## config.mk

```make
export PLATFORM = ihp-sg13g2
export DESIGN_NAME = audio_mix_i2s
export DESIGN_NICKNAME = d
export VERILOG_FILES = /design/src/rtl/audio_mix_i2s.sv
export SDC_FILE = /design/constraint.sdc
export NUM_CORES = 1
export LEC_CHECK = 0
export BUFFER_PORTS_ARGS = -buffer_cell sg13g2_buf_2
export CORE_ASPECT_RATIO = 2
export CORE_UTILIZATION = 54
export CTS_CLUSTER_SIZE = 6
export DETAILED_ROUTE_END_ITERATION = 8
export PLACE_DENSITY_LB_ADDON = 0.3
export SLEW_MARGIN = 10
export SYNTH_ARGS = -nofsm -noshare
export SYNTH_HDL_FRONTEND = slang
export SYNTH_SLANG_ARGS = --single-unit
```

## constraint.sdc

```tcl
create_clock -name clk -period 4 [get_ports clk]
set_input_delay 0.4 -clock clk [delete_from_list [all_inputs] [get_ports clk]]
set_output_delay 0.4 -clock clk [all_outputs]
set_load 0.01 [all_outputs]
```

## src/rtl/audio_mix_i2s.sv

```systemverilog
// audio_mix_i2s: pans PSG channels, adds PCM with saturation, and serializes 16-bit I2S frames.
module audio_mix_i2s #(
  parameter int BCLK_DIV = 8
) (
  input  logic        clk,
  input  logic        reset,
  input  logic [9:0]  ch_a,
  input  logic [9:0]  ch_b,
  input  logic [9:0]  ch_c,
  input  logic [15:0] pcm_l,
  input  logic [15:0] pcm_r,
  input  logic        psg_mute,
  output logic        sample_strobe,
  output logic        i2s_bclk,
  output logic        i2s_lrck,
  output logic        i2s_sdata
);
  localparam int DW = $clog2(BCLK_DIV);
  logic [DW-1:0] r_div_cnt;
  logic [4:0]    r_bit_cnt;
  logic [15:0]   r_mix_l, r_mix_r, r_shift_l, r_shift_r;
  logic [11:0]   w_psg_l, w_psg_r;
  logic [15:0]   w_mix_l, w_mix_r;
  logic [4:0]    w_n;
  logic [3:0]    w_idx;
  logic          w_wrap, w_fe;
  function automatic logic [15:0] sat_add(input logic [15:0] pcm, input logic [11:0] psg);
    logic [16:0] s;
    s = {pcm[15], pcm} + {2'b00, psg, 3'b000};
    return (s[16] == s[15]) ? s[15:0] : (s[16] ? 16'h8000 : 16'h7FFF);
  endfunction
  assign w_psg_l = psg_mute ? 12'd0 : {1'b0, ch_a, 1'b0} + {2'b00, ch_b};
  assign w_psg_r = psg_mute ? 12'd0 : {1'b0, ch_c, 1'b0} + {2'b00, ch_b};
  assign w_mix_l = sat_add(pcm_l, w_psg_l);
  assign w_mix_r = sat_add(pcm_r, w_psg_r);
  assign w_wrap  = r_div_cnt == DW'(BCLK_DIV - 1);
  assign w_fe    = w_wrap && i2s_bclk;
  assign w_n     = r_bit_cnt + 5'd1;
  // both halves map slot n to bit (15 - n mod 16)
  assign w_idx   = ~w_n[3:0];
  always_ff @(posedge clk) begin
    if (reset) begin
      r_div_cnt     <= '0;
      r_bit_cnt     <= 5'd31;
      r_mix_l       <= '0;
      r_mix_r       <= '0;
      r_shift_l     <= '0;
      r_shift_r     <= '0;
      sample_strobe <= 1'b0;
      i2s_bclk      <= 1'b0;
      i2s_lrck      <= 1'b0;
      i2s_sdata     <= 1'b0;
    end else begin
      r_mix_l       <= w_mix_l;
      r_mix_r       <= w_mix_r;
      r_div_cnt     <= w_wrap ? '0 : r_div_cnt + DW'(1);
      sample_strobe <= w_fe && w_n == 5'd0;
      if (w_wrap)
        i2s_bclk <= ~i2s_bclk;
      if (w_fe) begin
        r_bit_cnt <= w_n;
        i2s_lrck  <= w_n >= 5'd15 && w_n != 5'd31;
        if (w_n == 5'd0) begin
          r_shift_l <= r_mix_l;
          r_shift_r <= r_mix_r;
          i2s_sdata <= r_mix_l[15];
        end else
          i2s_sdata <= w_n[4] ? r_shift_r[w_idx] : r_shift_l[w_idx];
      end
    end
  end
endmodule
```

## ihp-sg13g2_excerpts/config.mk

```make
# Excerpt of ihp-sg13g2/config.mk
# A value set with ?= is a default, which the design's own settings replace.
export DONT_USE_CELLS += \
sg13g2_lgcp_1 \
sg13g2_sighold \
sg13g2_slgcp_1 \
sg13g2_dfrbp_2
export IO_PLACER_V ?= Metal2
export IO_PLACER_H ?= Metal3
export MIN_ROUTING_LAYER    ?= Metal2
export MAX_ROUTING_LAYER    ?= Metal5
```

## ihp-sg13g2_excerpts/tech.lef

```lef
# Excerpt of ihp-sg13g2/lef/sg13g2_tech.lef
LAYER Metal2
  TYPE ROUTING ;
  DIRECTION VERTICAL ;
  PITCH 0.48 ;
  WIDTH 0.20 ;
END Metal2
LAYER Metal3
  TYPE ROUTING ;
  DIRECTION HORIZONTAL ;
  PITCH 0.42 ;
  WIDTH 0.20 ;
END Metal3
LAYER Metal4
  TYPE ROUTING ;
  DIRECTION VERTICAL ;
  PITCH 0.48 ;
  WIDTH 0.20 ;
END Metal4
LAYER Metal5
  TYPE ROUTING ;
  DIRECTION HORIZONTAL ;
  PITCH 0.42 ;
  WIDTH 0.20 ;
END Metal5
# Excerpt of ihp-sg13g2/lef/sg13g2_stdcell.lef
SITE CoreSite
  CLASS CORE ;
  SIZE 0.48 BY 3.78 ;
END CoreSite
```

## ihp-sg13g2_excerpts/setRC.tcl

```tcl
# Excerpt of ihp-sg13g2/setRC.tcl
# kohm/um and pF/um, for estimates until the routed wires are extracted.
set_layer_rc -layer Metal2 -resistance 2.53519E-03 -capacitance 1.69121E-04
set_layer_rc -layer Metal3 -resistance 1.54329E-03 -capacitance 1.82832E-04
set_layer_rc -layer Metal4 -resistance 6.31424E-04 -capacitance 1.66454E-04
set_layer_rc -layer Metal5 -resistance 6.84051E-04 -capacitance 8.57431E-05
set_wire_rc -signal -resistance 2.07259E-03 -capacitance 1.73072E-04
set_wire_rc -clock -resistance 2.48603E-03 -capacitance 1.44812E-04
```

## ihp-sg13g2_excerpts/cells.lib

```liberty
/* An excerpt, not the whole library; the values are those that the flow read. It holds, for a
   selection of cell families, the type with the most instances after synthesis (run 1). Some cells
   of the worst setup path after synthesis (run 1) are included. Delay tables are given for some
   arcs of that path. Other cells, attributes and tables are omitted. */
/* ihp-sg13g2/lib/sg13g2_stdcell_typ_1p20V_25C.lib */
library (sg13g2_stdcell_typ_1p20V_25C) {
  delay_model : table_lookup;
  capacitive_load_unit (1,pf);
  leakage_power_unit : "1pW";
  time_unit : "1ns";
  voltage_unit : "1V";
  nom_temperature : 25;
  nom_voltage : 1.2;
  operating_conditions (sg13g2_stdcell_typ_1p20V_25C) {
    process : 1;
    temperature : 25;
    voltage : 1.2;
  }
  lu_table_template (TIMING_DELAY_7x7ds1) {
    variable_1 : input_net_transition;
    variable_2 : total_output_net_capacitance;
  }
  cell (sg13g2_a21oi_1) {
    area : 9.072;
    cell_leakage_power : 114.477;
    pin (Y) {
      direction : "output";
      function : "!((A1*A2)+B1)";
    }
    pin (A1) {
      direction : "input";
      capacitance : 0.00301392;
      rise_capacitance : 0.00298592;
      fall_capacitance : 0.00304192;
    }
    pin (A2) {
      direction : "input";
      capacitance : 0.00304949;
      rise_capacitance : 0.00309582;
      fall_capacitance : 0.00300316;
    }
    pin (B1) {
      direction : "input";
      capacitance : 0.00287829;
      rise_capacitance : 0.0029488;
      fall_capacitance : 0.00280779;
    }
  }
  cell (sg13g2_dfrbpq_1) {
    area : 48.9888;
    cell_leakage_power : 510.516;
    pin (Q) {
      direction : "output";
      function : "IQ";
    }
    pin (CLK) {
      direction : "input";
      capacitance : 0.00276968;
      rise_capacitance : 0.00296935;
      fall_capacitance : 0.00253673;
    }
    pin (D) {
      direction : "input";
      capacitance : 0.00141962;
      rise_capacitance : 0.00140953;
      fall_capacitance : 0.00142972;
    }
    pin (RESET_B) {
      direction : "input";
      capacitance : 0.00508666;
      rise_capacitance : 0.00509659;
      fall_capacitance : 0.00507838;
    }
    ff (IQ,IQN) {
      clear : "RESET_B'";
      clocked_on : "CLK";
      next_state : "D";
    }
  }
  cell (sg13g2_nand2_1) {
    area : 7.2576;
    cell_leakage_power : 81.2456;
    pin (Y) {
      direction : "output";
      function : "!(A*B)";
    }
    pin (A) {
      direction : "input";
      capacitance : 0.00288593;
      rise_capacitance : 0.00292764;
      fall_capacitance : 0.00284422;
    }
    pin (B) {
      direction : "input";
      capacitance : 0.00297812;
      rise_capacitance : 0.00309603;
      fall_capacitance : 0.0028602;
    }
  }
  cell (sg13g2_o21ai_1) {
    area : 9.072;
    pin (Y) {
      direction : "output";
      function : "!((A1+A2)*B1)";
      timing () {
        related_pin : "A2";
        timing_sense : negative_unate;
        timing_type : combinational;
        cell_rise (TIMING_DELAY_7x7ds1) {
          index_1 ("0.0186, 0.0966, 0.174, 0.3294, 0.6408, 1.263, 2.5074");
          index_2 ("0.001, 0.0234, 0.039, 0.0648, 0.108, 0.18, 0.3");
          values ( \
            "0.0584838, 0.216364, 0.323736, 0.501108, 0.797254, 1.29094, 2.11355", \
            "0.0878974, 0.251992, 0.359716, 0.537206, 0.834034, 1.32767, 2.1505", \
            "0.108542, 0.286795, 0.394957, 0.572486, 0.869307, 1.3633, 2.186", \
            "0.138326, 0.351492, 0.466028, 0.646014, 0.942668, 1.43697, 2.25916", \
            "0.182284, 0.454787, 0.590403, 0.787454, 1.09313, 1.58775, 2.4096", \
            "0.246029, 0.602823, 0.773941, 1.01491, 1.36082, 1.8818, 2.7062", \
            "0.341258, 0.812032, 1.03885, 1.34698, 1.78162, 2.39048, 3.28783" \
          );
        }
      }
    }
    pin (A1) {
      direction : "input";
      capacitance : 0.00337155;
      rise_capacitance : 0.00346418;
      fall_capacitance : 0.00327892;
    }
    pin (A2) {
      direction : "input";
      capacitance : 0.0033406;
      rise_capacitance : 0.00352754;
      fall_capacitance : 0.00315366;
    }
    pin (B1) {
      direction : "input";
      capacitance : 0.00320963;
      rise_capacitance : 0.00329962;
      fall_capacitance : 0.00311964;
    }
  }
  cell (sg13g2_or3_1) {
    area : 12.7008;
    pin (X) {
      direction : "output";
      function : "(A+B+C)";
      timing () {
        related_pin : "B";
        timing_sense : positive_unate;
        timing_type : combinational;
        cell_rise (TIMING_DELAY_7x7ds1) {
          index_1 ("0.0186, 0.0966, 0.174, 0.3294, 0.6408, 1.263, 2.5074");
          index_2 ("0.001, 0.0234, 0.039, 0.0648, 0.108, 0.18, 0.3");
          values ( \
            "0.0619402, 0.128653, 0.172164, 0.243598, 0.363272, 0.562185, 0.893444", \
            "0.100845, 0.168181, 0.211721, 0.283231, 0.402853, 0.602032, 0.933461", \
            "0.126526, 0.195142, 0.23864, 0.310164, 0.429851, 0.628781, 0.960133", \
            "0.163857, 0.234807, 0.278529, 0.349822, 0.469597, 0.668609, 0.99984", \
            "0.215214, 0.293916, 0.336869, 0.407926, 0.527219, 0.72569, 1.05838", \
            "0.282335, 0.375686, 0.420568, 0.491051, 0.610327, 0.807465, 1.13818", \
            "0.368748, 0.485311, 0.533065, 0.603755, 0.722969, 0.921257, 1.25198" \
          );
        }
      }
    }
    pin (A) {
      direction : "input";
      capacitance : 0.00259423;
      rise_capacitance : 0.00260481;
      fall_capacitance : 0.00258366;
    }
    pin (B) {
      direction : "input";
      capacitance : 0.00252763;
      rise_capacitance : 0.00256438;
      fall_capacitance : 0.00249088;
    }
    pin (C) {
      direction : "input";
      capacitance : 0.00240308;
      rise_capacitance : 0.00249939;
      fall_capacitance : 0.00230678;
    }
  }
}
```

== Word level (Yosys, flattened, before mapping) ==
Index checks and enable logic that the tools add are counted.

* Mux-type cells: 12
* Bitwise operators: 2
* Magnitude comparators: 2
* Equality and inequality tests: 4
* Reductions and logical operators: 6
* Add/sub/neg operators: 6

{| class="wikitable"
|+ Operator list
! operator !! number
|-
| $mux 16 || 4
|-
| $add 16x16->17 || 2
|-
| $add 11x10->12 || 2
|-
| $mux 12 || 2
|-
| $bmux 1 s4 || 2
|-
| $add 5x1->5 const B || 1
|-
| $ge 5x4->1 const B || 1
|-
| $logic_not 5->1 || 1
|-
| $lt 4x5->1 const B || 1
|-
| $ne 5x5->1 const B || 1
|-
| $mux 1 || 4
|-
| $not 4->4 || 1
|-
| $add 3x1->3 const B || 1
|-
| $eq 3x3->1 const B || 1
|-
| $logic_and 1x1->1 || 3
|-
| $eq 1x1->1 || 2
|-
| $reduce_and 2->1 || 1
|-
| $reduce_or 2->1 || 1
|-
| $not 1->1 || 1
|}

* Output and inout bits: 4
* Bits of input ports: 65
* Bits in registers: 76
* Word-level logic and storage cells: 42

== Logic depth before layout (Yosys ltp) ==
Gate-level depths: netlist (run 1).

* Depth in word-level cells: 6
* Mapped depth: 16
* Gate-level depth less buffers: 12

== Worst setup path after synthesis (run 1) ==
No wires, ideal clock.

* Kind: input to register
* From: input port ch_b[1]
* To: register r_mix_l[12]
* Cell stages on the path: 16
* Arrival time: 2.198 ns
* Library setup time: 0.126 ns
* Buffers on the path: 4
* Setup slack: 1.676 ns
* Data required time: 3.874 ns
* Cells stage by stage: buf_16 -> a21o_1 -> a221oi_1 -> or3_1 -> buf_4 -> and3_1 -> or3_1 -> o21ai_1 -> a221oi_1 -> o21ai_1 -> a221oi_1 -> nor4_2 -> o21ai_1 -> buf_4 -> buf_16 -> o21ai_1

* Word-level cells in the longest chain between the ends: 5
* Elaborated cells on any way between the ends: 6
* Classes of those cells: add/sub: 2; eq/ne: 1; mux: 3

{| class="wikitable"
|+ Ends and longest elaborated chain
! what !! RTL line !! text
|-
| start, declared || 8 || <nowiki>input logic [9:0] ch_b,</nowiki>
|-
| $add 11x10->12 (*) || 32 || <nowiki>assign w_psg_l = psg_mute ? 12'd0 : {1'b0, ch_a, 1'b0} + {2'b00, ch_b};</nowiki>
|-
| $mux 12 (*) || 32 ||
|-
| $add 16x16->17 (*) || 29 || <nowiki>s = {pcm[15], pcm} + {2'b00, psg, 3'b000};</nowiki>
|-
| $mux 16 or $eq 1x1->1 (tied branches) || 30 || <nowiki>return (s[16] == s[15]) ? s[15:0] : (s[16] ? 16'h8000 : 16'h7FFF);</nowiki>
|-
| $mux 16 (*) || 30 ||
|-
| end signal, assigned || 54 || <nowiki>r_mix_l <= w_mix_l;</nowiki>
|-
| end, declared || 21 || <nowiki>logic [15:0] r_mix_l, r_mix_r, r_shift_l, r_shift_r;</nowiki>
|}

Mark *: on every way between the ends. The rest lies on a longest branch, timed or not.
A chain may end at the register's enable or synchronous reset.

== Worst setup path after layout (run 1) ==
* From: input port ch_b[2]
* To: register r_mix_r[4]

* Word-level cells in the longest chain between the ends: 5
* Elaborated cells on any way between the ends: 6
* Classes of those cells: add/sub: 2; eq/ne: 1; mux: 3

{| class="wikitable"
|+ Ends and longest elaborated chain
! what !! RTL line !! text
|-
| $add 11x10->12 (*) || 33 || <nowiki>assign w_psg_r = psg_mute ? 12'd0 : {1'b0, ch_c, 1'b0} + {2'b00, ch_b};</nowiki>
|-
| $mux 12 (*) || 33 ||
|-
| $add 16x16->17 (*) || 29 ||
|-
| $mux 16 or $eq 1x1->1 (tied branches) || 30 ||
|-
| $mux 16 (*) || 30 ||
|-
| end signal, assigned || 55 || <nowiki>r_mix_r <= w_mix_r;</nowiki>
|-
| end, declared || 21 ||
|}

Marks and branches as above.

== Cells and area after synthesis (run 1), for the excerpt's cell types ==
{| class="wikitable"
|+ Cells by type
! cell type !! number !! area (um^2)
|-
| nand2_1 || 98 || 711.2
|-
| dfrbpq_1 || 75 || 3,674.2
|-
| a21oi_1 || 61 || 553.4
|-
| o21ai_1 || 59 || 535.2
|-
| or3_1 || 6 || 76.2
|-
| other types (33) || 402 || 4,504.7
|-
| total || 701 || 10,055.0
|}

== Cell delays on the worst setup path before layout (run 1) ==
No wires, ideal clock.

* Kind: input to register
* Arrival at the input port: 0.4000 ns

{| class="wikitable"
|+ Arcs
! cell type !! arc !! edges !! slew at the input (ns) !! output load (pF) !! arc delay (ns)
|-
| buf_16 || A -> X || fall -> fall || 0.0000 || 0.0332 || 0.0600
|-
| a21o_1 || A1 -> X || fall -> fall || 0.0216 || 0.0059 || 0.1072
|-
| a221oi_1 || B1 -> Y || fall -> rise || 0.0359 || 0.0126 || 0.2052
|-
| or3_1 || B -> X || rise -> rise || 0.2241 || 0.0039 || 0.1474
|-
| buf_4 || A -> X || rise -> rise || 0.0341 || 0.0173 || 0.0925
|-
| and3_1 || B -> X || rise -> rise || 0.0352 || 0.0056 || 0.1211
|-
| or3_1 || B -> X || rise -> rise || 0.0430 || 0.0033 || 0.0810
|-
| o21ai_1 || B1 -> Y || rise -> fall || 0.0269 || 0.0086 || 0.0655
|-
| a221oi_1 || B1 -> Y || fall -> rise || 0.0739 || 0.0065 || 0.1644
|-
| o21ai_1 || A2 -> Y || rise -> fall || 0.1516 || 0.0148 || 0.1439
|-
| a221oi_1 || A2 -> Y || fall -> rise || 0.1074 || 0.0057 || 0.1940
|-
| nor4_2 || B -> Y || rise -> fall || 0.1418 || 0.0086 || 0.0848
|-
| o21ai_1 || A2 -> Y || fall -> rise || 0.0540 || 0.0039 || 0.0924
|-
| buf_4 || A -> X || rise -> rise || 0.0795 || 0.0305 || 0.1278
|-
| buf_16 || A -> X || rise -> rise || 0.0492 || 0.0330 || 0.0771
|-
| o21ai_1 || B1 -> Y || rise -> fall || 0.0236 || 0.0014 || 0.0337
|}

* Arrival time: 2.1979 ns
* Data required time: 3.8735 ns
* Setup slack: 1.6756 ns

==> flow_metrics.env, run 1 <==
export IMPL_status="complete, but fails checks"
export IMPL_violations="max-fanout violations"
export IMPL_worst_slew_pin_slew_ps=434.2
export IMPL_crit_chain="buf_2 -> buf_1 -> a22oi_1 -> o21ai_1 -> nand4_1 -> a221oi_1 -> nor2_1 -> or3_1 -> a21oi_1 -> nor4_1 -> a21o_1 -> a21o_1 -> a21oi_2 -> buf_1 -> a21o_1"
export IMPL_synth_simple_area_share_pct=24.69
export IMPL_clock_fmax_ghz=0.3696
export IMPL_cts_sinks=75
export IMPL_power_density_nw_per_um2=190.6
export IMPL_yosysUniqueCellTypes=38
export IMPL_ios=69
export IMPL_cts_hold_buf=0
export IMPL_routabilityCongestion=0.5238
export IMPL_period_minus_slack_ps=2706
export IMPL_area_growth_synth_to_final_pct=15.86
export IMPL_hold_path_class="reg -> reg"
export IMPL_synth_comb_area_leader="simple AND/OR/NAND/NOR gates"
export IMPL_dp_slack_ps=1011
export IMPL_root_buffer="buf_8"
export IMPL_internal_power_mw=1.808
export IMPL_skew_ps=4.991
export IMPL_drv_fanout=1
export IMPL_fillers=949
export IMPL_clk_pin_slew_ps=30
export IMPL_antenna_cells=0
export IMPL_drive_above_1_share_pct=11.05
export IMPL_die_x_um=131.5
export IMPL_top_layer="Metal4"
export IMPL_nWellTaps=0
export IMPL_switchingPower_uw=411.6
export IMPL_critical_path_buf_inv_count=3
export IMPL_io_buffers=68
export IMPL_ant_nets=0
export IMPL_sequentialPowerShare_pct=48.7
export IMPL_start_util_pct=55.42
export IMPL_critPathArrivalTime_ps=2880
export IMPL_post_drt_wl_per_cell_um=20.91
export IMPL_cts_resized_gates=0
export IMPL_ys_warn_count=1
export IMPL_ys_flop_type="dfrbpq_1"
export IMPL_required_ps=4180
export IMPL_end_kind="register"
export IMPL_synth_seq_cells=75
export IMPL_clockPowerShare_pct=37.8
export IMPL_metal3_length_um=5926
export IMPL_setup_viol=0
export IMPL_power_frac_comb_pct=13.5
export IMPL_crit_path_max_fanout=8
export IMPL_irDropWorstVdd_mv=1.949
export IMPL_muxShareOfSynthArea_pct=3.158
export IMPL_p_sw_share_pct=18.54
export IMPL_timing_final_ws_setup_ps=1294
export IMPL_cts_buffer_depth=2
export IMPL_row_count=50
export IMPL_dr_pass1_iters=5
export IMPL_viasPerCell=5.871
export IMPL_grt_overflow_total=0
export IMPL_htreeDepth=4
export IMPL_critPathSlowestCell="o21ai_1"
export IMPL_rsz0062_at_grt="false"
export IMPL_synth_compound_area_share_pct=17.37
export IMPL_syn_area_per_cell_um2=14.34
export IMPL_cts_buffers=17
export IMPL_finalHoldViolations=0
export IMPL_ys_seq_area_share_pct=36.54
export IMPL_cpMostUsedCell="a21o_1"
export IMPL_drcViolationCount=0
export IMPL_die_area_um2=29980
export IMPL_grt_pass1_vias=4795
export IMPL_nets=913
export IMPL_grt_use_total_pct=8.454
export IMPL_drv_cap=0
export IMPL_grt_pass1_wl_um=29070
export IMPL_dp_hpwl_um=14770
export IMPL_drtIter0Drc=284
export IMPL_core_area_um2=18140
export IMPL_crit_path_max_incr_delay_ps=340
export IMPL_cts_setup_buffers=0
export IMPL_critPathLaunchType="input port"
export IMPL_cts_tree="done"
export IMPL_num_vias=4996
export IMPL_clock_latency_ps=290
export IMPL_wl_metal2_um=10990
export IMPL_slew_viol_final=0
export IMPL_dieHeight_um=228.0
export IMPL_final_setup_tns_ps=0
export IMPL_synthXorXnorAreaFrac_pct=10.54
export IMPL_antenna_found_initial=0
export IMPL_path_class="in -> reg"
export IMPL_routed_wl_um=17790
export IMPL_synthCells=701
export IMPL_power_leakage_nw=470.2
export IMPL_grt_max_degree=17
export IMPL_wl_metal4_um=876
export IMPL_syn_area_um2=10060
export IMPL_slew_headroom_pct=82.68
export IMPL_crit_family="compound AO/OA/AOI/OAI gates"
export IMPL_post_route_period_util_pct=67.64
flip-flops by register name (all words and copies together), names as in the netlist:
name           flops
r_shift_l         15
r_shift_r         16
i2s_lrck           1
r_div_cnt          3
r_bit_cnt          5
r_mix_l           16
i2s_sdata          1
sample_strobe      1
r_mix_r           16
i2s_bclk           1
per-layer routing:
metal	GRT usage [%]	up-vias
Metal5	0	-
Metal4	0	0
Metal3	9.807	167
Metal2	26.26	2170
Metal1	-	2659
per-stage QoR:
step                hold WS (ps)  power [mW]  cell area, um2  util, %  std cells
finish                     277.2       2.220           11650    64.21        851
global route               263.9       2.298           11650    64.21        851
CTS                        258.7       2.229           11650    64.21        851
detailed placement         270.4       1.384           10870    59.93        829
global placement           267.3       1.373           10870    59.93        829
floorplan                  263.1       1.328           10590        -        775
logic make-up (layout without fill, tap and decap cells):
group | after synthesis | count (layout)
DFF | 75 | 75
muxes | 14 | 14
xor gates and xnor gates | 73 | 73
and+or+nand+nor | 286 | 286
buffers and inverters | 80 | 156
AOI/OAI and AO/OA | 172 | 172
other | 1 | 75
area by class of cell:
class | instances | area (um2) | area share (%)
Multi-Input combinational cell | 545 | 5607 | 48.12
Sequential cell | 75 | 3674 | 31.54
Clock inverter | 5 | 27.22 | 0.2336
Timing Repair Buffer | 108 | 907.2 | 7.787
Clock buffer | 17 | 749.3 | 6.432
Inverter | 26 | 141.5 | 1.215
Tie cell | 75 | 544.3 | 4.672
worst register-to-register path, stage delays in order (launching register included):
cell and delay (ps):
dfrbpq_1 230, nand4_1 410, nor2_1 210, and2_1 140, buf_1 160, buf_1 170, buf_1 180, nand2_1 100
a21oi_1 70
cell usage in the layout (no fill, tap or decap), types with 2 or more instances in the layout:
master    count
nor2b_1      13
buf_16       16
nor4_1        6
a21oi_1      61
nand2_1      98
nor4_2        2
buf_1        40
nand2b_1      9
and2_1       18
or2_2         2
nand3b_1      8
xor2_1       26
xnor2_1      47
and4_1        2
a21o_1       31
a221oi_1      8
a21oi_2       2
or2_1        16
and3_1       10
nand3_1      19
nor2_1       52
or3_1         6
nand4_1       6
tiehi        75
buf_2        68
o21ai_1      59
dfrbpq_1     75
inv_1        31
a22oi_1      11
mux2_1        9
mux4_1        3
nor3_1       17
mux2_2        2
power groups by stage:
stage               registers (mW)  logic, mW  clock network (mW)
floorplan                     1.09      0.242                   0
global placement              1.09      0.285                   0
detailed placement            1.09      0.295                   0
CTS                           1.08      0.296               0.852
global route                  1.08      0.334               0.880
finish                        1.08      0.299               0.840
synthesized netlist by cell type, types with 8 or more instances:
cell	count	area, um2
nand3_1	19	172.4
a21o_1	31	393.7
xnor2_1	47	682.2
xor2_1	26	377.4
nand2b_1	9	81.65
nand2_1	98	711.2
nor2b_1	13	117.9
and3_1	10	127.0
dfrbpq_1	75	3674
nor3_1	17	154.2
buf_1	31	225.0
mux2_1	9	163.3
nand3b_1	8	101.6
o21ai_1	59	535.2
buf_2	9	81.65
inv_1	26	141.5
or2_1	16	145.2
nor2_1	52	377.4
and2_1	18	163.3
a22oi_1	11	119.3
a221oi_1	8	116.1
a21oi_1	61	553.4
final timing paths:
path,start,to,slack [ps],depth (start not counted)
worst min-delay path,r_mix_r[10],r_shift_r[10],280,2
worst max register to register,r_div_cnt[0],r_shift_r[2],2210,8
worst min register to register,r_mix_r[10],r_shift_r[10],280,2
worst max-delay path,ch_b[2],r_mix_r[4],1290,15
No activity file was read; power rests on OpenSTA's default activity.
==> run 2, diff against run 1 <==
Settings changed: ABC_AREA set to 1, CORE_UTILIZATION 54 to 53.
Clock period 4 ns to 2.2 ns, I/O delays scaled along.
==> flow_metrics.env, run 2 <==
export IMPL_status="complete, but fails checks"
export IMPL_violations="max-fanout violations"
export IMPL_row_count=47
export IMPL_ant_nets=0
export IMPL_metal3_length_um=5043
export IMPL_top_layer="Metal5"
export IMPL_required_ps=2360
export IMPL_timing_final_ws_setup_ps=317.1
export IMPL_drv_fanout=1
export IMPL_clock_latency_ps=290
export IMPL_critPathArrivalTime_ps=2040
export IMPL_drv_cap=0
export IMPL_cts_hold_buf=0
export IMPL_skew_ps=4.333
export IMPL_reg2regPathDepth=10
export IMPL_dieHeight_um=216.6
export IMPL_hold_path_class="in -> reg"
export IMPL_htreeDepth=4
export IMPL_synthCells=646
export IMPL_drive_above_1_share_pct=17.46
export IMPL_root_buffer="buf_8"
export IMPL_yosysUniqueCellTypes=29
export IMPL_grt_pass1_vias=4199
export IMPL_yosysTopAreaCellShare_pct=42.04
export IMPL_cts_sinks=75
export IMPL_post_drt_wl_per_cell_um=18.20
export IMPL_routed_wl_um=14900
export IMPL_reg2reg_to="r_shift_r[1]"
export IMPL_syn_area_per_cell_um2=13.53
export IMPL_fillers=811
export IMPL_post_route_period_util_pct=85.59
export IMPL_antenna_found_initial=0
export IMPL_period_minus_slack_ps=1883
export IMPL_wl_metal2_um=8981
export IMPL_grt_use_total_pct=7.881
export IMPL_yosysTopAreaCell="dfrbpq_1"
export IMPL_die_x_um=125.8
export IMPL_synth_area_leaders="dfrbpq_1, nand2_1, inv_1"
export IMPL_dp_hpwl_um=12570
export IMPL_rr_startpoint="r_div_cnt[0]"
export IMPL_start_util_pct=54.52
export IMPL_netlist_top_cells_count="nand2_1, inv_1, dfrbpq_1, nor2_1, a21oi_1"
export IMPL_drtIter0Drc=215
export IMPL_final_cell_mix="nand2_1, inv_1, dfrbpq_1, tiehi, buf_2"
export IMPL_die_area_um2=27250
export IMPL_wl_metal4_um=874
export IMPL_final_setup_tns_ps=0
export IMPL_cts_buffers=17
export IMPL_path_class="in -> reg"
export IMPL_finalHoldViolations=0
export IMPL_cts_tree="done"
export IMPL_io_buffers=68
export IMPL_num_vias=4327
export IMPL_dr_pass1_iters=4
export IMPL_nWellTaps=0
export IMPL_antenna_cells=0
export IMPL_regArea_um2=3674
export IMPL_area_growth_synth_to_final_pct=22.09
export IMPL_power_leakage_nw=398.5
export IMPL_synth_seq_cells=75
export IMPL_irDropWorstVdd_mv=5.511
export IMPL_end_kind="register"
export IMPL_clock_fmax_ghz=0.5311
export IMPL_drcViolationCount=0
export IMPL_final_common_cell="nand2_1"
export IMPL_cts_setup_buffers=0
export IMPL_ys_warn_count=1
export IMPL_cp_endpoint="r_mix_r[9]"
export IMPL_cts_buffer_depth=2
export IMPL_critPathLaunchType="input port"
export IMPL_grt_pass1_wl_um=24420
export IMPL_grt_overflow_total=0
export IMPL_nets=881
export IMPL_setup_viol=0
export IMPL_slew_viol_final=0
export IMPL_cts_resized_gates=0
export IMPL_yosysMostFrequentCell="nand2_1"
export IMPL_syn_area_um2=8740
export IMPL_rsz0062_at_grt="false"
export IMPL_grt_max_degree=17
export IMPL_core_area_um2=16030
export IMPL_reg_top3="r_mix_l: 16 flops, r_mix_r: 16 flops, r_shift_r: 16 flops"
export IMPL_ios=69
export IMPL_worst_slew_pin_slew_ps=385.8
export IMPL_reg2reg_slack_ps=470
export IMPL_crit_path_max_fanout=8
export IMPL_dp_slack_ps=44.88
export IMPL_ys_flop_type="dfrbpq_1"
export IMPL_startpoint="ch_b[1]"
export IMPL_routabilityCongestion=0.5664
export IMPL_power_density_nw_per_um2=367.1
export IMPL_hold_worst_slack_ps=103.1
export IMPL_ys_seq_area_share_pct=42.04
export IMPL_slew_headroom_pct=84.62
export IMPL_clk_pin_slew_ps=30
export IMPL_viasPerCell=5.283
export IMPL_multi_input_area_um2=4297
run 2: kinds of logic (layout without fill, tap and decap cells):
| group | count (synthesis) | in the layout | synth area share [%] |
|---|---|---|---|
| buf+inv | 116 | 215 | 8.720 |
| compound gates | 133 | 133 | 15.50 |
| other cells | 1 | 75 | 0.08304 |
| simple gates | 284 | 284 | 27.51 |
| xor+xnor | 37 | 37 | 6.145 |
| flops | 75 | 75 | 42.04 |
run 2: report_power, final:
group          internal (mW)  switching (mW)
clock network           1.09           0.426
logic                  0.190           0.263
registers               1.93          0.0133
run 2: routing by layer:
layer	up-vias	track usage (%)
Metal5	-	0
Metal4	2	0.2374
Metal3	129	9.614
Metal2	1788	23.27
Metal1	2408	-
run 2: cell type report:
cell class / count / share of cell area [%]
Clock buffer: 17 / 7.023
Sequential cell: 75 / 34.43
Tie cell: 75 / 5.101
Timing Repair Buffer: 95 / 7.805
Multi-Input combinational cell: 454 / 40.27
Inverter: 98 / 5.118
Clock inverter: 5 / 0.2551
run 2: per-stage QoR:
step	util [%]	std cells	instance area (um2)	power, mW
3_5_place_dp	61.71	797	9894	2.412
5_1_grt	66.56	819	10670	4.060
6_report	66.56	819	10670	3.917
3_3_place_gp	61.71	797	9894	2.398
4_1_cts	66.56	819	10670	3.941
2_1_floorplan	-	720	9277	2.304
run 2: worst min-delay path by stage:
| stage | startpoint | to | slack [ps] | cells past startpoint |
|---|---|---|---|---|
| floorplan | r_div_cnt[0] | r_div_cnt[0] | 250 | 1 |
| CTS | pcm_r[15] | r_mix_r[15] | 90 | 2 |
| detailed placement | r_mix_l[6] | r_shift_l[6] | 260 | 2 |
| finish | pcm_l[15] | r_mix_l[15] | 100 | 2 |
| global placement | r_div_cnt[0] | r_div_cnt[0] | 260 | 1 |
| global route | pcm_r[15] | r_mix_r[15] | 80 | 2 |
run 2: worst max-delay path, stage by stage:
cell and delay, ps:
buf_2 70, nand2_2 80, o21ai_1 140, nand2_2 90, nand2_2 40, nand2_2 60
nand3_1 70, nand3_1 110, nand2_1 60, nand2_2 80, nand2_2 50, nand3_1 90
nand3_1 70, nand3_1 140, nand2b_2 70, nor2b_2 140, nand2_2 70, nand2_2 30
nand2_2 130, buf_8 130, a21oi_2 60
==> run 3, diff against run 2 <==
Settings changed: PLACE_DENSITY set to 0.76, PLACE_DENSITY_LB_ADDON 0.3 to unset.
==> flow_metrics.env, run 3 (synthesis results as in run 2) <==
export IMPL_status="complete, but fails checks"
export IMPL_slew_headroom_pct=83.52
export IMPL_root_buffer="buf_8"
export IMPL_path_class="in -> reg"
export IMPL_drv_cap=0
export IMPL_required_ps=2370
export IMPL_crit_path_max_fanout=8
export IMPL_skew_ps=7.956
export IMPL_slew_viol_final=0
export IMPL_drcViolationCount=0
export IMPL_grt_pass1_wl_um=24850
export IMPL_post_drt_wl_per_cell_um=18.28
export IMPL_grt_overflow_total=0
export IMPL_worst_slew_pin_slew_ps=413.1
export IMPL_cts_sinks=75
export IMPL_antenna_found_initial=0
export IMPL_setup_viol=0
export IMPL_dr_pass1_iters=4
export IMPL_clk_pin_slew_ps=30
export IMPL_dieHeight_um=216.6
export IMPL_dp_hpwl_um=12550
export IMPL_crit_chain="buf_2 -> inv_8 -> nand2_2 -> nor2_1 -> a21oi_1 -> o21ai_1 -> nand2_1 -> nand2_2 -> nand2_1 -> nand2_2 -> nand2_1 -> nand2_2 -> nand2_1 -> nand2_2 -> nand2_2 -> nand2_2 -> nand3_1 -> nand2_1 -> nand2_2 -> nand2_2 -> nand2_2 -> buf_8 -> a21oi_2"
export IMPL_reg_top3="r_mix_l: 16 flops, r_mix_r: 16 flops, r_shift_r: 16 flops"
export IMPL_crit_family="simple AND/OR/NAND/NOR gates"
export IMPL_power_leakage_nw=393.0
export IMPL_cts_resized_gates=0
export IMPL_critical_path_buf_inv_count=3
export IMPL_wl_metal4_um=733
export IMPL_final_common_cell="nand2_1"
export IMPL_row_count=47
export IMPL_core_area_um2=16030
export IMPL_rsz0062_at_grt="false"
export IMPL_routed_wl_um=15010
export IMPL_drv_fanout=1
export IMPL_clock_fmax_ghz=0.5355
export IMPL_hold_path_class="in -> reg"
export IMPL_metal3_length_um=5284
export IMPL_ant_nets=0
export IMPL_critPathSlowestCell="o21ai_1"
export IMPL_grt_max_degree=17
export IMPL_grt_use_total_pct=8.037
export IMPL_dp_slack_ps=15.83
export IMPL_finalHoldViolations=0
export IMPL_power_density_nw_per_um2=367.0
export IMPL_cts_buffers=17
export IMPL_viasPerCell=5.280
export IMPL_critPathArrivalTime_ps=2030
export IMPL_grt_pass1_vias=4197
export IMPL_final_setup_tns_ps=0
export IMPL_area_growth_synth_to_final_pct=22.34
export IMPL_cts_setup_buffers=0
export IMPL_critPathLaunchType="input port"
export IMPL_post_route_period_util_pct=84.88
export IMPL_cts_buffer_depth=2
export IMPL_antenna_cells=0
export IMPL_die_x_um=125.8
export IMPL_nets=883
export IMPL_die_area_um2=27250
export IMPL_drive_above_1_share_pct=17.54
export IMPL_nWellTaps=0
export IMPL_clock_latency_ps=290
export IMPL_end_kind="register"
export IMPL_ios=69
export IMPL_final_cell_mix="nand2_1, inv_1, dfrbpq_1, tiehi, buf_2"
export IMPL_wl_metal2_um=8990
export IMPL_start_util_pct=54.52
export IMPL_irDropWorstVdd_mv=6.605
export IMPL_cts_tree="done"
export IMPL_htreeDepth=4
export IMPL_cts_hold_buf=0
export IMPL_io_buffers=68
export IMPL_timing_final_ws_setup_ps=332.6
export IMPL_drtIter0Drc=226
export IMPL_violations="max-fanout violations"
export IMPL_cpMostUsedCell="nand2_2"
export IMPL_routabilityCongestion=0.5660
export IMPL_period_minus_slack_ps=1867
export IMPL_reg2reg_slack_ps=500
export IMPL_num_vias=4335
export IMPL_crit_path_max_incr_delay_ps=150
==> run 3: cell count changes in the layout (fill, tap and decap cells not counted) <==
cell,delta
buf_1,+1
buf_4,+1
==> run 3: cell type report <==
| type | instances | area, um2 |
|---|---|---|
| repair buffers | 97 | 854.6 |
| multi-input cells | 454 | 4297 |
| inverters | 98 | 546.1 |
| clock buffers | 17 | 749.3 |
| clock inverters | 5 | 27.22 |
| flip-flops and latches | 75 | 3674 |
| fillers | 835 | 5340 |
| tie cells | 75 | 544.3 |
==> run 3: routing by layer <==
metal   vias up  GRT usage (%)  share of wire (%)
Metal1     2400              -                  -
Metal2     1822          24.01                 60
Metal3      113          9.771                 35
Metal4        0              0                4.9
Metal5        -              0                  0
==> run 3: final timing paths <==
check                                   from            to  depth (start not counted)
worst min register to register    r_mix_l[9]  r_shift_l[9]                          2
worst max register to register  r_div_cnt[0]  r_shift_l[3]                         10
worst min-delay path               pcm_l[15]   r_mix_l[15]                          2
worst max-delay path                psg_mute    r_mix_l[1]                         23
==> run 3: through the flow <==
step           total power [mW]  area [um2]  utilization [%]  instances  hold slack (ps)
6_report                  3.924       10690            66.69        821            100.8
3_5_place_dp              2.412        9916            61.85        799            264.0
2_1_floorplan             2.304        9277                -        720            246.8
5_1_grt                   4.073       10690            66.69        821            68.44
3_3_place_gp              2.397        9916            61.85        799            256.4
4_1_cts                   3.949       10690            66.69        821            78.34
==> run 3: power breakdown <==
group	internal [mW]	switching (mW)
combinational	0.190	0.263
sequential	1.93	0.0141
clock	1.09	0.431
